===== config.mk =====
export PLATFORM = ihp-sg13g2
export DESIGN_NAME = count_day
export DESIGN_NICKNAME = d
export VERILOG_FILES = /design/src/rtl/count_day.sv
export SDC_FILE = /design/constraint.sdc
export NUM_CORES = 1
export LEC_CHECK = 0
export ABC_AREA = 1
export BUFFER_PORTS_ARGS = -buffer_cell sg13g2_buf_2
export CAP_MARGIN = 10
export CORE_AREA = 20 20 83 86
export DETAILED_ROUTE_END_ITERATION = 7
export DIE_AREA = 0 0 103 106
export PLACE_DENSITY = 0.69
export REMOVE_ABC_BUFFERS = 1
export SLEW_MARGIN = 25
export SYNTH_ARGS = -nofsm -noshare
export SYNTH_HDL_FRONTEND = slang
export SYNTH_SLANG_ARGS = --single-unit
export TNS_END_PERCENT = 10

===== constraint.sdc =====
create_clock -name clk -period 1.7 [get_ports clk]
set_input_delay 0.255 -clock clk [delete_from_list [all_inputs] [get_ports clk]]
set_output_delay 0.255 -clock clk [all_outputs]
set_load 0.01 [all_outputs]

===== src/rtl/count_day.sv =====
`timescale 1ns/1ps
// -----------------------------------------------------------------------------
// count_day
//
// BCD day-of-month counter for the calendar chain. Sits between the hour stage
// (which supplies the one-cycle day-advance pulse en_d) and the month stage
// (which consumes pulse_d as its en_mo). The month length is derived from the
// month digits and the leap flag fed back from the month and year stages.
//
// Ports:
//   clk         in   system clock, all state updates on the rising edge
//   rst         in   synchronous reset, active-high; loads day 01
//   en_d        in   one-cycle day-advance pulse from the hour stage
//   adj         in   set mode: 1 = manual adjust, en_d ignored
//   up          in   one-cycle increment request (adj=1 only)
//   down        in   one-cycle decrement request (adj=1 only)
//   month_unit  in   current month units digit (BCD)
//   month_ten   in   current month tens digit (BCD)
//   leap        in   1 = current year is a leap year
//   day_unit    out  day units digit (BCD), registered
//   day_ten     out  day tens digit (BCD), registered
//   last_day    out  combinational: day equals the current month length
//   pulse_d     out  combinational: month-advance pulse to the month stage
// -----------------------------------------------------------------------------
module count_day #(
  parameter int MAX_DISPLAY_UNIT = 4,
  parameter int MAX_DISPLAY_TEN  = 2
) (
  input  logic                        clk,
  input  logic                        rst,
  input  logic                        en_d,
  input  logic                        adj,
  input  logic                        up,
  input  logic                        down,
  input  logic [3:0]                  month_unit,
  input  logic [1:0]                  month_ten,
  input  logic                        leap,
  output logic [MAX_DISPLAY_UNIT-1:0] day_unit,
  output logic [MAX_DISPLAY_TEN-1:0]  day_ten,
  output logic                        last_day,
  output logic                        pulse_d
);

  // Day value held as two BCD digits, exactly as displayed.
  logic [MAX_DISPLAY_UNIT-1:0] r_day_unit;
  logic [MAX_DISPLAY_TEN-1:0]  r_day_ten;

  // Binary view of the day. Six bits so that a corrupted digit pair
  // (e.g. 3 and 9) still reads as its true, out-of-range value and is
  // pulled back by the clamp rather than aliasing into the valid range.
  logic [5:0] w_day_bin;
  logic [5:0] w_day_inc;
  logic [5:0] w_day_dec;
  logic [5:0] w_days_max;
  logic       w_last_day;
  logic       w_clamp;
  logic [5:0] w_next_bin;
  logic [MAX_DISPLAY_UNIT-1:0] w_next_unit;
  logic [MAX_DISPLAY_TEN-1:0]  w_next_ten;
  logic [1:0] w_next_ten_raw;

  assign w_day_bin = 6'(r_day_ten) * 6'd10 + 6'(r_day_unit);
  assign w_day_inc = w_day_bin + 6'd1;
  assign w_day_dec = w_day_bin - 6'd1;

  // Month length. Anything that is not a valid month 01..12 falls through
  // to 31 so a glitched month input can never shorten the current month.
  // NOTE: every signal driven here gets a default first, so no path leaves
  // it unassigned and no latch is inferred.
  always_comb begin
    w_days_max = 6'd31;
    case (month_ten)
      2'd0: begin
        case (month_unit)
          4'd2:                w_days_max = leap ? 6'd29 : 6'd28;
          4'd4, 4'd6, 4'd9:    w_days_max = 6'd30;
          default:             w_days_max = 6'd31;
        endcase
      end
      2'd1: begin
        if (month_unit == 4'd1) begin
          w_days_max = 6'd30;
        end
      end
      default: w_days_max = 6'd31;
    endcase
  end

  assign w_last_day = (w_day_bin == w_days_max);

  // Day beyond the month end, typically because the month stage just moved
  // to a shorter month while the day sat at 29..31.
  assign w_clamp = (w_day_bin > w_days_max);

  // Next-day selection, priority clamp > adjust > count > hold. Reset is
  // applied in the register process and overrides all of these.
  always_comb begin
    w_next_bin = w_day_bin;
    if (w_clamp) begin
      w_next_bin = w_days_max;
    end else if (adj) begin
      if (up && !down) begin
        w_next_bin = w_last_day ? 6'd1 : w_day_inc;
      end else if (down && !up) begin
        // A day of 00 (never produced, only seen after an upset) also
        // wraps to the month end, like 01.
        w_next_bin = (w_day_bin <= 6'd1) ? w_days_max : w_day_dec;
      end
    end else if (en_d) begin
      // A day of 00 simply increments to 01 here with no month carry.
      w_next_bin = w_last_day ? 6'd1 : w_day_inc;
    end
  end

  // Binary to BCD split. w_next_bin is always within 1..31 here.
  always_comb begin
    w_next_ten_raw = 2'd0;
    if (w_next_bin >= 6'd30) begin
      w_next_ten_raw = 2'd3;
    end else if (w_next_bin >= 6'd20) begin
      w_next_ten_raw = 2'd2;
    end else if (w_next_bin >= 6'd10) begin
      w_next_ten_raw = 2'd1;
    end
  end

  assign w_next_ten  = MAX_DISPLAY_TEN'(w_next_ten_raw);
  assign w_next_unit = MAX_DISPLAY_UNIT'(w_next_bin - 6'(w_next_ten_raw) * 6'd10);

  // NOTE: state registers use non-blocking assignments so every register
  // samples the pre-edge values regardless of statement order.
  always_ff @(posedge clk) begin
    if (rst) begin
      r_day_ten  <= '0;
      r_day_unit <= MAX_DISPLAY_UNIT'(1);
    end else begin
      r_day_ten  <= w_next_ten;
      r_day_unit <= w_next_unit;
    end
  end

  assign day_unit = r_day_unit;
  assign day_ten  = r_day_ten;
  assign last_day = w_last_day;

  // Zero-latency carry: high during the cycle whose edge wraps the day to
  // 01, so the month stage advances on that same edge. Adjust and clamp
  // never carry.
  assign pulse_d = en_d & ~adj & w_last_day & ~w_clamp & ~rst;

endmodule

==> out/results.ini, run 1 <==
[global_route]
top_usage_layer=Metal2
grt_pass1_wl_microns=7730
metal4_usage_pct=0.460
grt_max_degree=9
track_usage_pct=6.23
globalRouteOverflowTotal=0
grt_use_metal2_pct=19.6
grt_pass1_vias=1316
antenna_found_initial=0
use_metal3_pct=6.95

[setup_path]
slowest_stage=dfrbpq_2
crit_top_cell=nand2_2
crit_arrival_ns=1.87
critPathTopFamily=simple AND/OR/NAND/NOR gates
path_cells=inv_4 -> nand2_2 -> a21oi_2 -> a21oi_2 -> xnor2_1 -> nor2b_2 -> nand2_2 -> inv_4 -> a21oi_2 -> inv_4 -> nand2_2 -> nor2b_2 -> nand2_2 -> xnor2_1 -> nand3_1 -> buf_4 -> nand2_2 -> nand2_2 -> nor2b_2
cp.buffers_inverters=4
cp-start-kind=flip-flop
worstSetupPathType=reg -> reg
slowest_delay_ns=0.21
cp_max_fo=6
endpoint_kind=flip-flop
critical_path_required_ns=1.74

[synth]
syn_inst=171
netlist_area_sq_mm=0.00177
synth_compound_area_share_pct=15.4
synth_comb_area_leader=simple AND/OR/NAND/NOR gates
synth_xor_area_share_pct=9.01
synth_seq_cells=6
synthMuxAreaShare_pct=0
synth-simple-area-share_pct=49.0
yosysWarnings=1
synth.distinct_cells=23
syn_area_per_cell_sq_um=10.4
synth-seq-area-share_pct=16.6

[sta]
layout_min_cycle_time_ns=1.84
setup_viol=4
hold_violations=0
worst_slack_ns=-0.135
drv_fanout=0
maxSlewViolCount=0
tightest_slew_ns=0.167
whs_ns=0.302
period_share_pct=108
slew_headroom_pct=93.3
skew_ns=0.00610
grt_setup_unrepaired=yes
max_freq_mhz=545

[power]
p_switching_mw=0.667
power_frac_clock_pct=4.8
irDropWorstVdd_v=0.00931
combPwrFrac_pct=75.2
p_per_area_mw_per_mm2=572
p_int_mw=0.785
power.total_mw=1.45
power_leakage_nw=88.0
p_seq_share_pct=20.0
p_sw_share_pct=45.9

[drt]
antenna_left=0
vias_per_cell=5.31
drc_errors=0
routed_wl_microns=4760
post_drt_wl_per_cell_microns=18.3
drt-initial-drc-count=178
vias=1381
dr.pass1.iters=4

[placed_design]
post-dp-hpwl_microns=3640
portBuffers=20
place_ws_ns=-0.145
gp_congestion=0.483
dpl_cell_area_sq_mm=0.00230

[die]
die_width_microns=103
die_h_microns=106
core_area_sq_mm=0.00377
initial_core_util_pct=47.0
num_rows=16
die_area_sq_mm=0.0109
n_tap_cell=0
pin_count=21

[run_status]
violations=negative setup slack
status=finished with violations

[clock_network]
cts_buffer_depth=2
cts_buffers=3
cts_hold_buf=0
cts_tree=done
clock_sinks=6
clock_latency_ns=0.15
htreeDepth=1
root_buffer=buf_2
clk_pin_slew_ns=0.05

[layout]
drive_gt1_share_pct=31.5
area_growth_pct=43.3
antenna_cells=0
fin_nets=275
fin_area_sq_mm=0.00254

[job]
maxCapViolCount=0

[worst_hold_path]
min_path_type=in -> reg

worst register-to-register path, stage delays in order, from the launching register on:
cell	delay (ns)
dfrbpq_2	0.21
inv_4	0.03
nand2_2	0.06
a21oi_2	0.12
a21oi_2	0.11
xnor2_1	0.13
nor2b_2	0.12
nand2_2	0.14
inv_4	0.05
a21oi_2	0.06
inv_4	0.05
nand2_2	0.07
nor2b_2	0.08
nand2_2	0.07
xnor2_1	0.11
nand3_1	0.10
buf_4	0.11
nand2_2	0.03
nand2_2	0.04
nor2b_2	0.04
layer usage:
layer   vias to the layer above  wire, microns
Metal1                      723              -
Metal2                      579           2810
Metal4                        0            387
Metal5                        -              0
Metal3                       79           1560
cell type report:
type	instances	area, sq um
tie	6	43.5
multi-input combinational	138	1360
inverter	26	171
sequential	6	301
clock buffer	3	27.2
fill	218	1230
timing repair buffer	81	639
through the flow:
stage | util (%) | cells | setup TNS [ns]
3_5_place_dp | 60.8 | 238 | -0.421
4_1_cts | 64.4 | 254 | -0.0927
3_3_place_gp | 60.8 | 238 | -0.131
2_1_floorplan | - | 176 | 0
5_1_grt | 67.3 | 260 | -1.15
6_report | 67.3 | 260 | -0.407
cell usage after synthesis, drive strengths merged:
cell type  number  area share [%]
nor3            3             1.9
nand4           1            0.61
nand3          15             7.7
xnor2           9             7.4
or2             1            0.51
o21ai           5             2.6
a221oi          2             1.6
xor2            2             1.6
dfrbpq          6              17
nor2b           6             3.9
nor4            1            0.61
nor2           18             8.4
nand2          55              25
tiehi           1            0.41
inv            26             9.6
a21oi          20              11
power by group through the flow:
stage / Clock [mW] / Combinational [mW] / Sequential (mW)
2_1_floorplan: 0 / 0.575 / 0.291
3_3_place_gp: 0 / 0.864 / 0.284
5_1_grt: 0.0765 / 1.22 / 0.293
3_5_place_dp: 0 / 0.887 / 0.287
6_report: 0.0704 / 1.09 / 0.290
4_1_cts: 0.0708 / 0.967 / 0.289
repair_timing:
action	CTS	global route
pin swaps	13	8
setup endpoints to repair	4	5
setup buffers	13	6
gates resized for setup	6	13
cell families (layout without fill, tap and decap cells):
group / Yosys count / count (layout)
and+or+nand+nor: 100 / 100
buffers and inverters: 26 / 110
xor gates and xnor gates: 11 / 11
DFF: 6 / 6
AOI/OAI and AO/OA: 27 / 27
other: 1 / 6
registers in the layout (all words and copies together) (netlist names):
| signal | flops |
|---|---|
| day_ten | 2 |
| day_unit | 4 |
final timing paths:
kind / start / end / slack, ns / cells past startpoint
hold reg to reg: day_unit[0]$_SDFF_PP1_ / day_unit[0]$_SDFF_PP1_ / 0.61 / 4
setup / recovery: day_ten[1]$_SDFF_PP0_ / day_unit[2]$_SDFF_PP0_ / -0.14 / 19
hold / removal: rst / day_unit[1]$_SDFF_PP0_ / 0.30 / 2
setup reg to reg: day_ten[1]$_SDFF_PP0_ / day_unit[2]$_SDFF_PP0_ / -0.14 / 19
cell usage in the layout, fill, tap and decap left out, types with 9 or more instances in the layout:
cell and instances:
a21oi_1 15, nand2_2 22, nor2_1 11, buf_1 56
xnor2_1 9, buf_2 27, inv_1 16, nand2_1 33
nand3_1 15
Power figures use the tool's default switching activity.
==> run 2: changes to the inputs <==
--- a/config.mk
+++ b/config.mk
@@ -5,13 +5,12 @@
 export SDC_FILE = /design/constraint.sdc
 export NUM_CORES = 1
 export LEC_CHECK = 0
-export ABC_AREA = 1
 export BUFFER_PORTS_ARGS = -buffer_cell sg13g2_buf_2
 export CAP_MARGIN = 10
-export CORE_AREA = 20 20 83 86
+export CORE_MARGIN = 20
+export CORE_UTILIZATION = 54
 export DETAILED_ROUTE_END_ITERATION = 7
-export DIE_AREA = 0 0 103 106
-export PLACE_DENSITY = 0.69
+export PLACE_DENSITY = 0.78
 export REMOVE_ABC_BUFFERS = 1
 export SLEW_MARGIN = 25
 export SYNTH_ARGS = -nofsm -noshare
==> run 2 against run 1 <==
Effect of this change:
- the run still ends with negative setup slack unresolved
- clock power shrank 12%
- first-iteration DRC count rose by 43%
- combinational power rose by 39%
- setup slack improved by 0.0032 ns
- via count increased by 59%
- clock skew fell by 0.0055 ns
- synthesized area grew 30%
- synthesized cell count up 25%
- cell count grew 25%
- count of clock-buffer cells in the layout stayed put
- global-route usage increased by 3.1 points
==> out/results.ini, run 2 <==
[setup_path]
critical_path_required_ns=1.72
path_cells=buf_1 -> buf_1 -> o21ai_1 -> o21ai_1 -> xor2_1 -> buf_1 -> xnor2_1 -> nor3_1 -> o21ai_1 -> and2_2 -> nand4_1 -> nand4_1
worstSetupPathType=reg -> reg
endpoint_kind=flip-flop
critPathTopFamily=compound AO/OA/AOI/OAI gates
slowest_delay_ns=0.24
cp_max_fo=4
cp-start-kind=flip-flop
crit_arrival_ns=1.85
slowest_stage=o21ai_1
cp.buffers_inverters=3

[layout]
multi_input_area_sq_mm=0.00193
largest_register_ff_count=4
final_common_cell=buf_1
fin_nets=339
fill_cells=156
antenna_cells=0
mostFrequentLayoutCells=75 x buf_1, 37 x buf_2, 29 x o21ai_1, 26 x a21oi_1, 16 x nor2_1
area_growth_pct=41.9
drive_gt1_share_pct=17.6
fin_cells=324
final-seq-area_sq_um=301

[synth]
syn_area_per_cell_sq_um=10.8
syn_inst=213
synth_top_area_share_pct=12.7
synth.distinct_cells=29
synth_common_cells=29 x o21ai_1, 28 x a21oi_1, 18 x nor2_1, 16 x nand2_1, 14 x nor3_1
yosysWarnings=1
netlist_area_sq_mm=0.00231
synth-seq-area-share_pct=12.7
synth_area_leaders=dfrbpq_1 13%, o21ai_1 11%, a21oi_1 11%
synth_seq_cells=6
yosysTopAreaCell=dfrbpq_1
yosysMostFrequentCell=o21ai_1
synthFlopType=dfrbpq_1

[global_route]
track_usage_pct=9.28
antenna_found_initial=0
globalRouteOverflowTotal=0
grt_max_degree=9
grt_pass1_wl_microns=11600
grt_pass1_vias=1905

[power]
p_seq_share_pct=15.5
irDropWorstVdd_v=0.00622
combPwrFrac_pct=81.2
power_leakage_nw=64.9
p_per_area_mw_per_mm2=569
p_sw_share_pct=48.1
p_int_mw=0.968
p_switching_mw=0.897
power_frac_clock_pct=3.3

[placed_design]
gp_congestion=0.519
portBuffers=20
post-dp-hpwl_microns=5640
dpl.cell_count=302
place_ws_ns=-0.172

[run_status]
status=finished with violations
violations=negative setup slack

[die]
initial_core_util_pct=58.9
core_area_sq_mm=0.00392
die_h_microns=105
pin_count=21
num_rows=16
die_area_sq_mm=0.0111
die_width_microns=105
n_tap_cell=0

[sta]
max_freq_mhz=546
slew_headroom_pct=89.2
grt_setup_unrepaired=yes
hold_violations=0
layout_min_cycle_time_ns=1.83
worst_slack_ns=-0.132
period_share_pct=108
drv_fanout=0
skew_ns=0.000618
setup_viol=5
maxSlewViolCount=0
tightest_slew_ns=0.272

[clock_network]
clk_pin_slew_ns=0.03
clock_sinks=6
cts_tree=done
cts_buffers=3
root_buffer=buf_2
cts_buffer_depth=2
htreeDepth=1
clock_latency_ns=0.14
cts_hold_buf=0

[worst_hold_path]
min_path_type=in -> reg

[drt]
drt-initial-drc-count=255
vias_per_cell=6.76
vias=2189
antenna_left=0
dr.pass1.iters=4
post_drt_wl_per_cell_microns=22.7
routed_wl_microns=7350
drc_errors=0

[job]
maxCapViolCount=0

run 2: cell types whose count changed after synthesis, moves of 6 or more:
cell | previous run | this run
a21o_1 | 0 | 8
a21oi_1 | 17 | 28
a221oi_1 | 2 | 10
and2_1 | 0 | 6
buf_1 | 0 | 8
inv_1 | 16 | 9
inv_2 | 7 | 1
nand2_1 | 41 | 16
nand2_2 | 14 | 0
nand2b_1 | 0 | 6
nand3_1 | 15 | 6
nor3_1 | 2 | 14
o21ai_1 | 5 | 29
run 2: through the flow:
step	total power, mW	hold slack (ns)	cell area, sq um	TNS [ns]	util [%]
CTS	1.74	0.257	3210	-0.0244	81.9
finish	1.86	0.277	3270	-0.511	83.6
floorplan	1.04	0.308	2260	-0.880	-
global placement	1.49	0.410	3020	-0.272	77.1
global route	2.00	0.269	3270	-0.847	83.6
detailed placement	1.55	0.408	3020	-0.722	77.1
run 2: cells by family (layout without fill, tap and decap cells):
logic type	after synthesis	after routing	synth area share (%)
other	1	6	0.314
and+or+nand+nor	95	95	37.5
AOI/OAI and AO/OA	79	79	35.0
DFF	6	6	12.7
muxes	2	2	1.57
xor gates and xnor gates	11	11	6.92
buffers and inverters	19	125	5.98
run 2: final timing paths:
kind                           from                     end  slack [ns]  cells past startpoint
min                             rst  day_unit[2]$_SDFF_PP0_        0.28                      2
min reg2reg  day_unit[0]$_SDFF_PP1_  day_unit[0]$_SDFF_PP1_        0.75                      5
max           day_ten[0]$_SDFF_PP0_  day_unit[3]$_SDFF_PP0_       -0.13                     12
max reg2reg   day_ten[0]$_SDFF_PP0_  day_unit[3]$_SDFF_PP0_       -0.13                     12
run 2: per-layer routing:
metal   track usage [%]  routed length, microns  vias up
Metal1                -                       -     1009
Metal4             1.30                    1060        2
Metal2             26.4                    3440      972
Metal5                0                       7        -
Metal3             11.7                    2850      206
run 2: what timing repair did:
| action | 4_1_cts | 5_1_grt |
|---|---|---|
| pin swaps | 12 | 11 |
| gates resized for setup | 11 | 10 |
| setup buffers | 15 | 4 |
| setup endpoints to repair | 5 | 5 |
run 2: area by class of cell:
type,instances,area share [%]
repair buffers,112,27.9
inverters,10,1.72
flip-flops and latches,6,9.20
multi-input cells,187,59.0
tie cells,6,1.33
clock buffers,3,0.831
run 2: power by group through the flow:
stage	sequential, mW	combinational (mW)	clock (mW)
floorplan	0.336	0.706	0
global placement	0.288	1.21	0
detailed placement	0.289	1.27	0
CTS	0.287	1.39	0.0649
global route	0.291	1.64	0.0705
finish	0.289	1.51	0.0622
run 2: worst register-to-register path, delay by kind of cell, from the launching register on:
| kind | cells | stage delay (ns) |
|---|---|---|
| simple gates | 4 | 0.44 |
| flops | 1 | 0.20 |
| compound gates | 3 | 0.45 |
| buf+inv | 3 | 0.30 |
| xor+xnor | 2 | 0.33 |
==> run 3: changes to the inputs <==
--- a/config.mk
+++ b/config.mk
@@ -8,9 +8,9 @@
 export BUFFER_PORTS_ARGS = -buffer_cell sg13g2_buf_2
 export CAP_MARGIN = 10
 export CORE_MARGIN = 20
-export CORE_UTILIZATION = 54
+export CORE_UTILIZATION = 53
 export DETAILED_ROUTE_END_ITERATION = 7
-export PLACE_DENSITY = 0.78
+export PLACE_DENSITY = 0.76
 export REMOVE_ABC_BUFFERS = 1
 export SLEW_MARGIN = 25
 export SYNTH_ARGS = -nofsm -noshare
==> run 3 against run 2 <==
Effect of this change:
- register-to-register slack improved by 0.08 ns
- the flow still finishes with violations (negative setup slack)
- sequential share of layout area rose by 0.26 points
- global-route usage rose by 0.35 points
- largest cell class unchanged
- critical path type is now in -> reg
==> out/results.ini, run 3 (synthesis gave the netlist of run 2 again) <==
[setup_path]
critPathTopFamily=compound AO/OA/AOI/OAI gates
path_cells=buf_2 -> or4_1 -> a21oi_1 -> o21ai_1 -> a21oi_1 -> nand2_1 -> inv_2 -> nand2b_1 -> nand3_1 -> buf_2 -> a221oi_1 -> o21ai_1 -> o21ai_1
endpoint_kind=flip-flop
cp.buffers_inverters=3
cp_max_fo=5
cp-start-kind=primary input
worstSetupPathType=in -> reg
slowest_stage=or4_1
critical_path_required_ns=1.72
crit_arrival_ns=1.80
slowest_delay_ns=0.25
crit_top_cell=o21ai_1

[layout]
fin_area_sq_mm=0.00320
fin_cells=317
fill_cells=199
drive_gt1_share_pct=18.9
fin_nets=332
largest_register_ff_count=4
mostFrequentLayoutCells=65 x buf_1, 41 x buf_2, 29 x o21ai_1, 25 x a21oi_1, 17 x nor2_1
area_growth_pct=38.8
final_common_cell=buf_1
utilization_pct=80.6
antenna_cells=0

[run_status]
status=finished with violations
violations=negative setup slack

[drt]
antenna_left=0
routed_wl_microns=7440
drc_errors=0
vias_per_cell=6.70
metal4_length_microns=997
post_drt_wl_per_cell_microns=23.5
vias=2123
drt-initial-drc-count=191
metal3_length_microns=2950
drt-metal2-wl_microns=3500
dr.pass1.iters=4

[sta]
setup_viol=5
period_share_pct=105
slew_headroom_pct=88.3
max_freq_mhz=561
worst_slack_ns=-0.0840
grt_setup_unrepaired=yes
hold_violations=0
skew_ns=0.000203
maxSlewViolCount=0
layout_min_cycle_time_ns=1.78
tightest_slew_ns=0.294
drv_fanout=0

[clock_network]
clock_latency_ns=0.14
cts_tree=done
clock_sinks=6
htreeDepth=1
root_buffer=buf_2
cts_buffer_depth=2
clk_pin_slew_ns=0.04
cts_buffers=3

[die]
die_area_sq_mm=0.0112
die_h_microns=106
n_tap_cell=0
die_width_microns=106
num_rows=16
pin_count=21
core_area_sq_mm=0.00398
initial_core_util_pct=58.0

[placed_design]
dpl_cell_area_sq_mm=0.00299
gp_congestion=0.524
portBuffers=20
place_ws_ns=-0.200
dpl.cell_count=301
post-dp-hpwl_microns=5880

[job]
maxCapViolCount=0

[global_route]
metal4_usage_pct=1.55
globalRouteOverflowTotal=0
grt_use_metal2_pct=26.2
track_usage_pct=9.63
top_usage_layer=Metal2
grt_max_degree=9
antenna_found_initial=0
grt_pass1_wl_microns=12200
grt_pass1_vias=1955
use_metal3_pct=12.8

[worst_hold_path]
min_path_type=in -> reg

[power]
power.total_mw=1.79
irDropWorstVdd_v=0.00365
power_leakage_nw=64.6
p_per_area_mw_per_mm2=559

## run 3: cell count changes in the layout (fill, tap and decap cells not counted), sizes merged
cell / before / now
buf: 115 / 108
## run 3: final timing paths
check                          from                endpoint  slack [ns]  cells past startpoint
min reg2reg  day_unit[0]$_SDFF_PP1_  day_unit[0]$_SDFF_PP1_        0.78                      6
min                             rst  day_unit[2]$_SDFF_PP0_        0.26                      2
max                   month_unit[0]  day_unit[1]$_SDFF_PP0_       -0.08                     13
max reg2reg  day_unit[2]$_SDFF_PP0_  day_unit[1]$_SDFF_PP0_       -0.05                      9
## run 3: per-layer routing
metal	vias to the layer above	share of wire, %
Metal5	-	0
Metal3	167	40
Metal4	0	13
Metal2	967	47
Metal1	989	-
## run 3: worst reg2reg max path, stage by stage (launching register included)
cell and delay (ns):
dfrbpq_2 0.22, xor2_1 0.17, xor2_1 0.17, xnor2_1 0.12, a221oi_1 0.16, or2_1 0.16
a221oi_1 0.17, and3_2 0.20, mux2_1 0.17, o21ai_1 0.08
## run 3: area by class of cell
class / count / area, sq um / share of cell area, %
repair buffers: 105 / 855 / 26.7
inverters: 10 / 56.2 / 1.76
clock buffers: 3 / 27.2 / 0.849
tie cells: 6 / 43.5 / 1.36
flip-flops and latches: 6 / 303 / 9.46
multi-input cells: 187 / 1920 / 59.9
## run 3: through the flow
stage / hold slack, ns / TNS [ns]
after detailed placement: 0.409 / -0.843
final: 0.260 / -0.269
after global placement: 0.406 / -0.222
after floorplan: 0.308 / -0.880
after CTS: 0.256 / -0.00939
after global routing: 0.256 / -1.04
## run 3: power by group
part           internal (mW)  total (mW)  switching [mW]
Sequential             0.258       0.300          0.0418
Clock                 0.0346      0.0666          0.0320
Combinational          0.638        1.42           0.785
Total                  0.931        1.79           0.858
## run 3: timing repair
| action | in CTS | in global routing |
|---|---|---|
| resized for setup | 22 | 5 |
| setup endpoints to repair | 5 | 6 |
| hold buffers | 0 | 0 |
| pin swaps | 21 | 9 |
| setup buffers | 12 | 1 |
